[src/rtl/pll_reset_sequencer.sv]
// Qualifies PLL lock and releases periph then core reset; release after SYNC+LOCK / SYNC+LOCK+GAP edges, no backpressure.
// Define PLL_RSTSEQ_LOSS_CNT_EN to add the saturating loss_count output.
module pll_reset_sequencer #(
    parameter int LOCK_CYCLES = 1024,
    parameter int GAP_CYCLES  = 16,
    parameter int SYNC_STAGES = 2
) (
    input  logic       clk,
    input  logic       rst_n,
    input  logic       locked,
    input  logic       ext_rst,
    output logic       periph_rst_n,
    output logic       core_rst_n,
    output logic       ready
`ifdef PLL_RSTSEQ_LOSS_CNT_EN
    ,
    output logic [7:0] loss_count
`endif
);

    localparam int MAX_CYC = (LOCK_CYCLES > GAP_CYCLES) ? LOCK_CYCLES : GAP_CYCLES;
    localparam int CW      = (MAX_CYC > 1) ? $clog2(MAX_CYC) : 1;
    localparam logic [CW-1:0] LOCK_LAST = CW'(LOCK_CYCLES - 1);
    localparam logic [CW-1:0] GAP_LAST  = CW'(GAP_CYCLES - 1);

    typedef enum logic [1:0] {
        S_WAIT_LOCK = 2'd0,
        S_STABLE    = 2'd1,
        S_GAP       = 2'd2,
        S_RUN       = 2'd3
    } state_t;

    logic [SYNC_STAGES-1:0] lock_sync_q;
    logic [SYNC_STAGES-1:0] ext_sync_q;
    logic                   locked_s;
    logic                   ext_s;
    logic                   abort;

    state_t        state_q, state_d;
    logic [CW-1:0] cnt_q, cnt_d;
    logic          periph_q, periph_d;
    logic          core_q, core_d;

    always_ff @(posedge clk or negedge rst_n) begin
        if (!rst_n) begin
            lock_sync_q <= '0;
            ext_sync_q  <= '0;
        end else begin
            lock_sync_q <= {lock_sync_q[SYNC_STAGES-2:0], locked};
            ext_sync_q  <= {ext_sync_q[SYNC_STAGES-2:0], ext_rst};
        end
    end

    assign locked_s = lock_sync_q[SYNC_STAGES-1];
    assign ext_s    = ext_sync_q[SYNC_STAGES-1];
    assign abort    = ext_s | ~locked_s;

    always_ff @(posedge clk or negedge rst_n) begin
        if (!rst_n) begin
            state_q  <= S_WAIT_LOCK;
            cnt_q    <= '0;
            periph_q <= 1'b0;
            core_q   <= 1'b0;
        end else begin
            state_q  <= state_d;
            cnt_q    <= cnt_d;
            periph_q <= periph_d;
            core_q   <= core_d;
        end
    end

    // Counter restarts at 0 on every state entry, so a lock glitch in STABLE requalifies from scratch.
    always_comb begin
        state_d = state_q;
        cnt_d   = cnt_q;
        case (state_q)
            S_WAIT_LOCK: begin
                if (!abort) begin
                    state_d = S_STABLE;
                    cnt_d   = '0;
                end
            end
            S_STABLE: begin
                if (abort) begin
                    state_d = S_WAIT_LOCK;
                    cnt_d   = '0;
                end else if (cnt_q == LOCK_LAST) begin
                    state_d = S_GAP;
                    cnt_d   = '0;
                end else begin
                    cnt_d = cnt_q + CW'(1);
                end
            end
            S_GAP: begin
                if (abort) begin
                    state_d = S_WAIT_LOCK;
                    cnt_d   = '0;
                end else if (cnt_q == GAP_LAST) begin
                    state_d = S_RUN;
                    cnt_d   = '0;
                end else begin
                    cnt_d = cnt_q + CW'(1);
                end
            end
            S_RUN: begin
                if (abort) begin
                    state_d = S_WAIT_LOCK;
                    cnt_d   = '0;
                end
            end
            default: begin
                state_d = S_WAIT_LOCK;
                cnt_d   = '0;
            end
        endcase
    end

    // Outputs are decoded from the next state so they flip on the same edge as the transition.
    always_comb begin
        periph_d = 1'b0;
        core_d   = 1'b0;
        if (state_d == S_GAP || state_d == S_RUN) begin
            periph_d = 1'b1;
        end
        if (state_d == S_RUN) begin
            core_d = 1'b1;
        end
    end

    assign periph_rst_n = periph_q;
    assign core_rst_n   = core_q;
    assign ready        = core_q;

`ifdef PLL_RSTSEQ_LOSS_CNT_EN
    logic       lock_loss;
    logic [7:0] loss_q, loss_d;

    // External requests take priority, so a simultaneous request and loss is not a counted loss.
    assign lock_loss = ((state_q == S_GAP) || (state_q == S_RUN)) && !ext_s && !locked_s;

    always_comb begin
        loss_d = loss_q;
        if (lock_loss && (loss_q != 8'hFF)) begin
            loss_d = loss_q + 8'd1;
        end
    end

    always_ff @(posedge clk or negedge rst_n) begin
        if (!rst_n) begin
            loss_q <= 8'd0;
        end else begin
            loss_q <= loss_d;
        end
    end

    assign loss_count = loss_q;
`endif

endmodule

[config.mk]
export PLATFORM = asap7
export DESIGN_NAME = pll_reset_sequencer
export DESIGN_NICKNAME = d
export VERILOG_FILES = /design/src/rtl/pll_reset_sequencer.sv
export SDC_FILE = /design/constraint.sdc
export NUM_CORES = 1
export LEC_CHECK = 0
export BUFFER_PORTS_ARGS = -buffer_cell BUFx2_ASAP7_75t_R
export CORE_MARGIN = 1
export CORE_UTILIZATION = 41
export CORNER = BC
export DETAILED_ROUTE_END_ITERATION = 8
export PLACE_DENSITY = 0.68
export SLEW_MARGIN = 15
export SYNTH_ARGS = -nofsm -noshare
export SYNTH_HDL_FRONTEND = slang
export SYNTH_SLANG_ARGS = --single-unit
[constraint.sdc]
# times in ps, capacitances in fF
create_clock -name clk -period 430 [get_ports clk]
set_input_delay 129 -clock clk [delete_from_list [all_inputs] [get_ports clk]]
set_output_delay 129 -clock clk [all_outputs]
set_load 3 [all_outputs]
* After elaboration in Yosys (flattened, before gate mapping)
Cells that the tools add are included.
** Operators by class
- Add/sub/neg operators :: 1
- Eq/ne operators :: 9
- Multiplexer cells :: 16
- Bitwise gates (word level) :: 2
- Reductions and logical operators :: 3
** Operators by type and width (number)
- two-way mux 10 bit :: 6
- one-hot mux 10 bit (4 select lines) :: 1
- two-way mux 2 bit :: 6
- adder 10 x 1 -> 10 bit, second input constant :: 1
- equality test 10 bit, second input constant :: 1
- equality test 10 x 4 -> 1 bit, second input constant :: 1
- equality test 2 bit, second input constant :: 4
- one-hot mux 2 bit (4 select lines) :: 1
- != test 2 bit, second input constant :: 2
- equality test 2 x 1 -> 1 bit, second input constant :: 1
- zero test 2 bit :: 1
- two-way mux 1 bit :: 2
- AND reduction 2 bit :: 1
- logical OR 1 bit :: 1
- inverter 1 bit :: 1
- OR 1 bit :: 1
** Word-level totals
- Flip-flop bits (word level) :: 18
- Output and inout bits :: 3
- Logic and storage cells :: 37

* Depth between registers and ports, before layout
Gate-level depths: netlist of run 1.
- Word-level depth :: 7
- Mapped depth :: 5
- Gate-level depth less buffers :: 5

* Least setup slack after synthesis of run 1
Ideal clock, no wire load.
- Kind :: register to output
- Start point :: register periph_q, in the netlist periph_rst_n
- End point :: output periph_rst_n
- Arrival :: 76.5 ps
- Setup slack :: 224.5 ps
- Stages on the path, launching flop included :: 2
- Buffers on the path :: 0
- Cells stage by stage :: DFFASRHQNx1 > INVx1
** RTL lines
- from (decl) :: RTL line 41 : logic periph_q, periph_d;
- from (signal assigned) :: RTL line 67 : periph_q <= periph_d;
- to (decl) :: RTL line 12 : output logic periph_rst_n,
No word-level cell between the ends.

* Worst setup path after layout of run 1
- Start point :: register periph_q, in the netlist periph_rst_n
- End point :: output periph_rst_n
No word-level cell between the ends.

==> results of run 1 <==
## flip-flops by register name, indices dropped and copies added (netlist names)
name,count
lock_sync_q,2
cnt_q,10
state_q,1
periph_rst_n,1
core_rst_n,1
ext_sync_q,2
## final timing paths
| path | end | slack [ps] | depth (start not counted) |
|---|---|---|---|
| min in group asynchronous | cnt_q[0]$_DFFE_PN0P_ | 100 | 1 |
| min | ext_sync_q[1]$_DFF_PN0_ | 32 | 1 |
| max | periph_rst_n | 166 | 2 |
| min reg2reg | ext_sync_q[1]$_DFF_PN0_ | 32 | 1 |
| max in group asynchronous | cnt_q[9]$_DFFE_PN0P_ | 319 | 1 |
| max reg2reg | cnt_q[2]$_DFFE_PN0P_ | 209 | 5 |
## cell usage after synthesis
cell	count	area share (%)
OR3x1	4	2.8
TIEHIx1	1	0.35
OR4x1	5	4.1
AND4x1	4	3.3
XOR2x2	1	1.3
NOR3x1	1	1.3
OAI21x1	1	0.93
AO31x2	1	1.9
NAND2x1	9	6.3
OR3x2	2	1.6
INVx1	12	4.2
AND5x1	1	0.93
BUFx2	1	0.58
AND3x1	6	4.2
AOI21x1	1	0.93
DFFASRHQNx1	17	52
OR5x1	2	1.9
XNOR2x2	2	2.6
AO21x1	1	0.70
AND2x2	5	3.5
OA211x2	3	2.8
OA21x2	2	1.6
OR2x2	1	0.70
## cell type report
| class | count | area (um^2) |
|---|---|---|
| Tie cell | 17 | 0.7436 |
| Sequential cell | 17 | 6.444 |
| Fill cell | 158 | 14.27 |
| Multi-Input combinational cell | 52 | 5.409 |
| Inverter | 12 | 0.5249 |
| Tap cell | 40 | 1.166 |
| Timing Repair Buffer | 6 | 0.4374 |
| Clock buffer | 4 | 0.4520 |
## power by group
group / internal (W) / switching, W / total, W
sequential: 0.0000398 / 0.00000287 / 0.0000427
combinational: 0.00000388 / 0.00000638 / 0.0000103
clock: 0.0000251 / 0.0000188 / 0.0000439
## per-layer routing
metal	share of wire (%)	up-vias	global-route usage, %
M1	-	320	-
M2	38	439	8.594
M6	0	0	0
M7	0	-	0
M3	52	29	9.235
M5	2.1	0	1.762
M4	6.3	6	1.653
## kinds of logic after synthesis
family / after synthesis
XOR/XNOR: 3
flip-flops: 17
AND/OR/NAND/NOR: 40
other: 1
AO/OA/AOI/OAI: 9
buffers and inverters: 13
## through the flow
stage	total power, W	util, %
2_1_floorplan	0.00005152	-
3_3_place_gp	0.00005401	50.00
3_5_place_dp	0.00005418	50.00
4_1_cts	0.00009796	51.53
5_1_grt	0.0001002	51.53
6_report	0.00009691	51.53
## critical path, cell delays in order (launching register included)
cell         delay (ps)
DFFASRHQNx1          58
INVx1                23
BUFx2                21
==> summary.md, run 1 <==
| Metric | Value |
|---|---|
| Pre-CTS WS | 205.9 ps |
| Routed wl M4 | between 10 and 15 um |
| Largest family of logic cells by synthesized area | simple AND/OR/NAND/NOR gates |
| DR WL/cell | 1.284 um |
| CP required | 301 ps |
| Via-to-Cell Ratio | 5.365 |
| Synth warn | 1 |
| Adder-cell share of the synthesized area | 0% |
| Commonest cells after routing, fill and taps aside | DFFASRHQNx1, TIEHIx1, INVx1 |
| Final min period | 264.2 ps |
| Max VDD drop | roughly 3500 uV |
| Antenna Nets Post-Route | 0 |
| Max_slew headroom | 83.35% |
| Max Fclk | 3784 MHz |
| Worst-skew pair later-pin latency | 33 ps |
| XOR/XNOR Fraction of Synth Area | 3.851% |
| PD cells | roughly 6400 nW/um^2 |
| Simple-gate share of the synthesized area | 30.57% |
| CTS tree | built |
| Placed Cells | 144 |
| Pins Over Slew Limit | 0 |
| Diode count | 0 |
| Share of cells above drive strength 1 | 25.00% |
| Synth cell types | 23 |
| Hold Path Origin | ext_sync_q[0]$_DFF_PN0_ |
| Clock Sinks | 17 |
| Final Cycle Share | between 60% and 70% |
| Initial core utilization | 42.42% |
| Final TNS setup | 0 ps |
| PnR worst setup slack | 165.8 ps |
| GR Util All Layers | around 4.3% |
| Outcome | finished, final reports clean |
| RSZ-0062 raised after global routing | false |
| Final Hold Viols | 0 |
| MaxCap Viol Count | 0 |
| Placed Instance Area | 14.73 um^2 |
| Num CTS Buffers | 3 |
| CTS Hold Bufs | 0 |
| R2R Path Start | cnt_q[0]$_DFFE_PN0P_ |
| CP max FO | 6 |
| M3 wire len | between 90 and 100 um |
| Area growth, synth to finish | 21.47% |
| Die width | 7.520 um |
| Worst-Margin Slew | 53.28 ps |
| Max clock buf depth | 2 |
| H-Tree Depth | 1 |
| Via count | between 700 and 800 |
| Die area | 56.55 um^2 |
| Routability cong. | 0.5039 |
| Synthesis-stage register bit count | 17 |
| Syn Inst Count | 83 |
| Worst path arrival time | 135 ps |
| Worst setup EP type | primary output |
| Largest net degree at the start of global routing | 18 |
| Fin nets | 113 |
| # setup viols final | 0 |
| # resized after CTS | 0 |
| Hold WS | 31.65 ps |
| Non-filler cells, final | 148 |
| DR pass1 iterations | 2 |
| Row cnt | 20 |
| Finished Cell Area | 15.18 um^2 |
| Remaining routing DRC violations | 0 |
| Crit Path Class | reg -> out |
| Drt first-iter violations | 17 |
| Post-synthesis cell area | between 10 and 15 um^2 |
| First-pass GRT wire length | 315 um |
| Buffers on Ports | 6 |
| Clk root buf | BUFx2 |
| I/O pin count | 7 |
| Post-CTS Setup Inserts | 0 |
| Die Span Y | 7.520 um |
| M2 wire length | around 73 um |
| Crit path launch type | register |
| Seq/Total Area, Yosys | 51.58% |
| Layout Skew | 2.648 ps |
| DRT Wirelength | around 190 um |
| Mean Syn Cell Area | 0.1505 um^2 |
| Clock-pin slew on the worst setup and hold paths | 23 ps |
| Worst setup path start | periph_rst_n$_DFF_PN0_ |
| Post-synthesis compound-gate area fraction | 8.868% |
| Core area | 29.45 um^2 |
| Hpwl dp | roughly 150 um |
| HP Class | reg -> reg |
| Vias in the first global route | 768 |
| GR Overflow Total | 0 |
| Leak | 6.525 nW |
Power figures use the tool's default switching activity.
==> run 2: changes to the inputs <==
Clock period 430 ps to 260 ps, I/O delays scaled along.
==> run 2 against run 1 <==
Effect of this change:
- cell area down 1.1%
- setup slack worse by 120 ps
- critical path depth up 3
- count of clock-buffer cells in the layout unchanged
- highest routed layer unchanged
==> summary.md, run 2 (synthesized netlist as in run 1, its figures left out) <==
| Metric | Value |
|---|---|
| Placed Cells | 144 |
| Max VDD drop | around 4300 uV |
| GR Overflow Total | 0 |
| Top reg by flops | cnt_q |
| Non-filler cells, final | 148 |
| Crit Path Class | reg -> reg |
| # resized after CTS | 0 |
| Leak | 6.340 nW |
| First-pass GRT wire length | between 300 and 400 um |
| Buffers on Ports | 6 |
| Final min period | 216.9 ps |
| Finished Cell Area | 15.02 um^2 |
| Layout Skew | 2.245 ps |
| Vias in the first global route | 813 |
| Max clock buf depth | 2 |
| Routed wl M4 | 11 um |
| DRT Wirelength | 191 um |
| Final Hold Viols | 0 |
| Reg2Reg Setup Slack | 43 ps |
| Clock-pin slew on the worst setup and hold paths | slightly above 20 ps |
| Row cnt | 20 |
| HP Class | reg -> reg |
| PnR worst setup slack | 43.15 ps |
| Clock Sinks | 17 |
| Area growth, synth to finish | 20.19% |
| Worst setup EP type | register |
| PD cells | 9177 nW/um^2 |
| Initial core utilization | around 42% |
| Fin nets | about 110 |
| Die Span Y | 7.520 um |
| Final Cycle Share | ~83% |
| H-Tree Depth | 1 |
| Die width | 7.520 um |
| Commonest cells after routing, fill and taps aside | DFFASRHQNx1, TIEHIx1, INVx1 |
| Outcome | finished, final reports clean |
| Routability cong. | 0.4752 |
| Diode count | 0 |
| Regs by FF count | cnt_q: 10 flops, ext_sync_q: 2 flops, lock_sync_q: 2 flops |
| Pre-CTS WS | 47.83 ps |
| Max reg flops | 10 |
| Via-to-Cell Ratio | around 5.4 |
| Core area | 29.45 um^2 |
| Die area | 56.55 um^2 |
| I/O pin count | 7 |
| CP required | 289 ps |
| GR Util All Layers | 4.632% |
| Max_slew headroom | 83.26% |
| CP max FO | 8 |
| Final TNS setup | 0 ps |
| Worst-skew pair later-pin latency | 32 ps |
| M2 wire length | 76 um |
| Remaining routing DRC violations | 0 |
| Via count | a little over 800 |
| Drt first-iter violations | 31 |
| RSZ-0062 raised after global routing | false |
| Hold WS | 31.54 ps |
| Antenna Nets Post-Route | 0 |
| Largest net degree at the start of global routing | 18 |
| Hpwl dp | 150.4 um |
| Num CTS Buffers | 3 |
| Placed Instance Area | 14.73 um^2 |
| MaxCap Viol Count | 0 |
| M3 wire len | 97 um |
| Worst path arrival time | around 250 ps |
| DR pass1 iterations | 3 |
| Max Fclk | 4611 MHz |
| Top sig layer | M5 |
| Pins Over Slew Limit | 0 |
| Clk root buf | BUFx2 |
| CTS Hold Bufs | 0 |
| DR WL/cell | 1.291 um |
| Crit path launch type | register |
| Post-CTS Setup Inserts | 0 |
| Worst-Margin Slew | 53.58 ps |
| CTS tree | built |
| # setup viols final | 0 |
| Share of cells above drive strength 1 | around a quarter |
run 2: cell types whose count changed in the layout (fill, tap and decap cells not counted):
cell,delta
BUFx2,+1
BUFx12,-1
run 2: final timing paths:
check	start	end	cells after the start
setup / recovery	cnt_q[0]$_DFFE_PN0P_	cnt_q[2]$_DFFE_PN0P_	5
hold / removal	ext_sync_q[0]$_DFF_PN0_	ext_sync_q[1]$_DFF_PN0_	1
setup reg to reg	cnt_q[0]$_DFFE_PN0P_	cnt_q[2]$_DFFE_PN0P_	5
hold reg to reg	ext_sync_q[0]$_DFF_PN0_	ext_sync_q[1]$_DFF_PN0_	1
max in group asynchronous	rst_n	lock_sync_q[1]$_DFF_PN0_	1
min in group asynchronous	rst_n	cnt_q[5]$_DFFE_PN0P_	1
run 2: per-stage QoR:
| step | util [%] | power [W] |
|---|---|---|
| floorplan | - | 0.00008521 |
| global placement | 50.00 | 0.00008925 |
| detailed placement | 50.00 | 0.00008955 |
| CTS | 50.99 | 0.0001394 |
| global route | 50.99 | 0.0001433 |
| finish | 50.99 | 0.0001378 |
run 2: power by group:
group | switching, W | leakage [nW] | internal (W) | total (W)
logic | 0.0000106 | 4.37 | 0.00000642 | 0.0000171
clock network | 0.0000295 | 0.174 | 0.0000206 | 0.0000501
registers | 0.00000474 | 1.80 | 0.0000659 | 0.0000707
run 2: layout make-up:
type,instances,area (um^2)
multi-input combinational,52,5.409
tap,40,1.166
inverter,12,0.5249
sequential,17,6.444
fill,166,14.43
tie,17,0.7436
timing repair buffer,6,0.4374
clock buffer,4,0.2916
run 2: per-layer routing:
layer / track usage, % / up-vias
M7: 0 / -
M6: 0 / 0
M5: 2.129 / 0
M4: 1.797 / 7
M3: 9.344 / 28
M2: 9.527 / 450
M1: - / 320
run 2: worst max-delay path, cell delays in order, from the launching register on:
cell,delay (ps)
DFFASRHQNx1,56
OR4x1,35
OR5x1,37
AND5x1,23
OR3x2,32
OA211x2,29
==> run 3: changes to the inputs <==
Settings changed: ABC_AREA from default to 1, PLACE_DENSITY 0.68 to 0.7.
Clock period 260 ps to 189 ps, I/O delays scaled along.
==> run 3 against run 2 <==
Effect of this change:
- core utilization is 0.62 points lower
- die area is 16% higher
- sequential share of layout area is 7.3 points lower
- cell count is 18% higher
- critical endpoint is now periph_rst_n
- wire length is 13% higher
- clock power is 42% higher
- setup slack worse by 30 ps
- clock skew is 1.4 ps higher
- largest power group unchanged
==> summary.md, run 3 <==
| Metric | Value |
|---|---|
| Most common cell in the netlist | DFFASRHQNx1 |
| Area growth, synth to finish | 19.10% |
| Synth area leaders | DFFASRHQNx1, NOR2x1, OAI21x1 |
| Most common flop cell mapped by yosys | DFFASRHQNx1 |
| M2 wire length | 86 um |
| Worst setup EP type | primary output |
| Diode count | 0 |
| Seq/Total Area, Yosys | a little over two fifths |
| WHS Endpoint | lock_sync_q[0]$_DFF_PN0_ |
| Post-CTS Setup Inserts | 0 |
| Worst-skew pair later-pin latency | 34 ps |
| Slowest cell on crit path | DFFASRHQNx1 |
| CP required | 132 ps |
| Via count | 866 |
| Cell taking the most area after synthesis | DFFASRHQNx1 |
| R2R Path Start | cnt_q[2]$_DFFE_PN0P_ |
| DRT Wirelength | 215 um |
| Max_slew headroom | 82.73% |
| Die width | 8.087 um |
| Layout Skew | 3.615 ps |
| Mean Syn Cell Area | around 0.15 um^2 |
| Largest net degree at the start of global routing | 18 |
| Max reg flops | 10 |
| Crit Path Class | reg -> out |
| Worst path arrival time | roughly 120 ps |
| Non-filler cells, final | ~170 |
| Routed wl M4 | 15 um |
| Remaining routing DRC violations | 0 |
| Crit path max-delay family | flip-flops |
| Final TNS setup | 0 ps |
| Synth warn | 1 |
| Row cnt | 22 |
| Pins Over Slew Limit | 0 |
| Drt first-iter violations | 6 |
| # resized after CTS | 0 |
| Clk root buf | BUFx2 |
| CTS Hold Bufs | 0 |
| HP Class | in -> reg |
| RSZ-0062 raised after global routing | false |
| Hpwl dp | 176.5 um |
| Crit path launch type | register |
| Max VDD drop | 3534 uV |
| Worst R2R End | cnt_q[9]$_DFFE_PN0P_ |
| Top reg by flops | cnt_q |
| Initial core utilization | 42.29% |
| MaxCap Viol Count | 0 |
| Die Span Y | just over 8 um |
| Clock-pin slew on the worst setup and hold paths | between 20 and 25 ps |
| Die area | 65.40 um^2 |
| Commonest cells after routing, fill and taps aside | DFFASRHQNx1, TIEHIx1, NOR2x1 |
| First-pass GRT wire length | 385 um |
| Final Cycle Share | a little over 90% |
| Synth top area share | ~42% |
| Outcome | finished, final reports clean |
| Vias in the first global route | 848 |
| # setup viols final | 0 |
| Worst hold path cell count | 1 |
| Num CTS Buffers | 3 |
| DR pass1 iterations | 3 |
| GR Util All Layers | 4.672% |
| Max clock buf depth | 2 |
| M3 wire len | about 110 um |
| H-Tree Depth | 1 |
| Antenna Nets Post-Route | 0 |
| Total Power | roughly 0.00023 W |
| Synth cell types | 22 |
| Regs by FF count | cnt_q: 10 flops, ext_sync_q: 2 flops, lock_sync_q: 2 flops |
| Buffers on Ports | 6 |
| FFs w/ async S/R, synth | 100.0% |
| I/O pin count | 7 |
| Core area | 35.93 um^2 |
| Max Fclk | between 5000 and 6000 MHz |
| Syn Inst Count | 102 |
| CTS tree | built |
| Worst Reg-to-Reg Cells | 6 |
| Final min period | 175.9 ps |
| Worst-Margin Slew | ~55 ps |
| Clock Sinks | 17 |
| Critical Path Max Stage Delay | between 50 and 60 ps |
| Reg2Reg Setup Slack | roughly 14 ps |
| GR Overflow Total | 0 |
| Synthesis-stage register bit count | 17 |
| CP max FO | 4 |
| Placed Cells | 170 |
| Via-to-Cell Ratio | 4.977 |
| Post-synthesis cell area | 15.19 um^2 |
| Final Hold Viols | 0 |
| Leak | 8.699 nW |
| CP Buf/Inv Count | 2 |
| Synth cell count leaders | DFFASRHQNx1, NOR2x1, INVx1 |
| Fin nets | 135 |
| Hold Path Origin | locked |
| Routability cong. | 0.5097 |
| Share of cells above drive strength 1 | 28.46% |
| PD cells | 12,900 nW/um^2 |
| DR WL/cell | 1.236 um |
| Critical path cell sequence | INVx2, BUFx2 |
run 3: cell count changes in the layout (fill, tap and decap cells not counted), sizes merged, moves of 4 or more:
cell and delta:
NOR2 +17, OAI21 +10, AND3 -6, NAND2 +6, OR3 -6, INV +5, XOR2 +5, AND4 -4
OR4 -4
run 3: cells by family (layout without fill, tap and decap cells):
group | Yosys count | after routing | synth area share, %
buf+inv | 18 | 30 | 6.046
flops | 17 | 17 | 42.42
simple gates | 44 | 44 | 32.15
other cells | 1 | 17 | 0.2879
compound gates | 14 | 14 | 10.65
xor+xnor | 8 | 8 | 8.445
run 3: cell type report:
class	instances	area (um^2)
inverter	17	0.8456
fill	188	17.83
tie	17	0.7436
timing repair buffer	9	0.6998
clock buffer	4	0.2916
tap	44	1.283
sequential	17	6.444
multi-input combinational	66	7.786
run 3: metrics by stage:
step	hold WS [ps]	setup WS [ps]	util (%)	area, um^2
finish	19.59	13.07	50.37	18.09
global route	18.12	5.547	50.37	18.09
CTS	19.49	12.99	50.37	18.09
detailed placement	31.94	14.48	49.55	17.80
global placement	31.37	16.92	49.55	17.80
floorplan	30.83	18.25	-	15.89
run 3: power breakdown:
group          switching [W]   total, W  internal (W)  leakage, nW
combinational      0.0000315  0.0000565     0.0000249         6.73
clock              0.0000429  0.0000712     0.0000283        0.174
sequential         0.0000100   0.000106     0.0000958         1.80
run 3: worst max-delay path by stage:
| stage | start | endpoint | slack [ps] | cells after the start |
|---|---|---|---|---|
| after floorplan | cnt_q[0]$_DFFE_PN0P_ | cnt_q[2]$_DFFE_PN0P_ | 18 | 6 |
| after global placement | cnt_q[2]$_DFFE_PN0P_ | cnt_q[9]$_DFFE_PN0P_ | 17 | 6 |
| after detailed placement | cnt_q[2]$_DFFE_PN0P_ | cnt_q[9]$_DFFE_PN0P_ | 14 | 6 |
| after CTS | periph_rst_n$_DFF_PN0_ | periph_rst_n | 13 | 2 |
| after global routing | cnt_q[2]$_DFFE_PN0P_ | cnt_q[9]$_DFFE_PN0P_ | 6 | 6 |
| final | periph_rst_n$_DFF_PN0_ | periph_rst_n | 13 | 2 |
run 3: routing by layer:
metal	vias up	global-route usage (%)	part of all wire [%]
M3	29	9.218	51
M6	0	0	0
M2	486	10.39	40
M7	-	0	0
M1	346	-	-
M4	5	1.699	7.0
M5	0	1.454	1.9
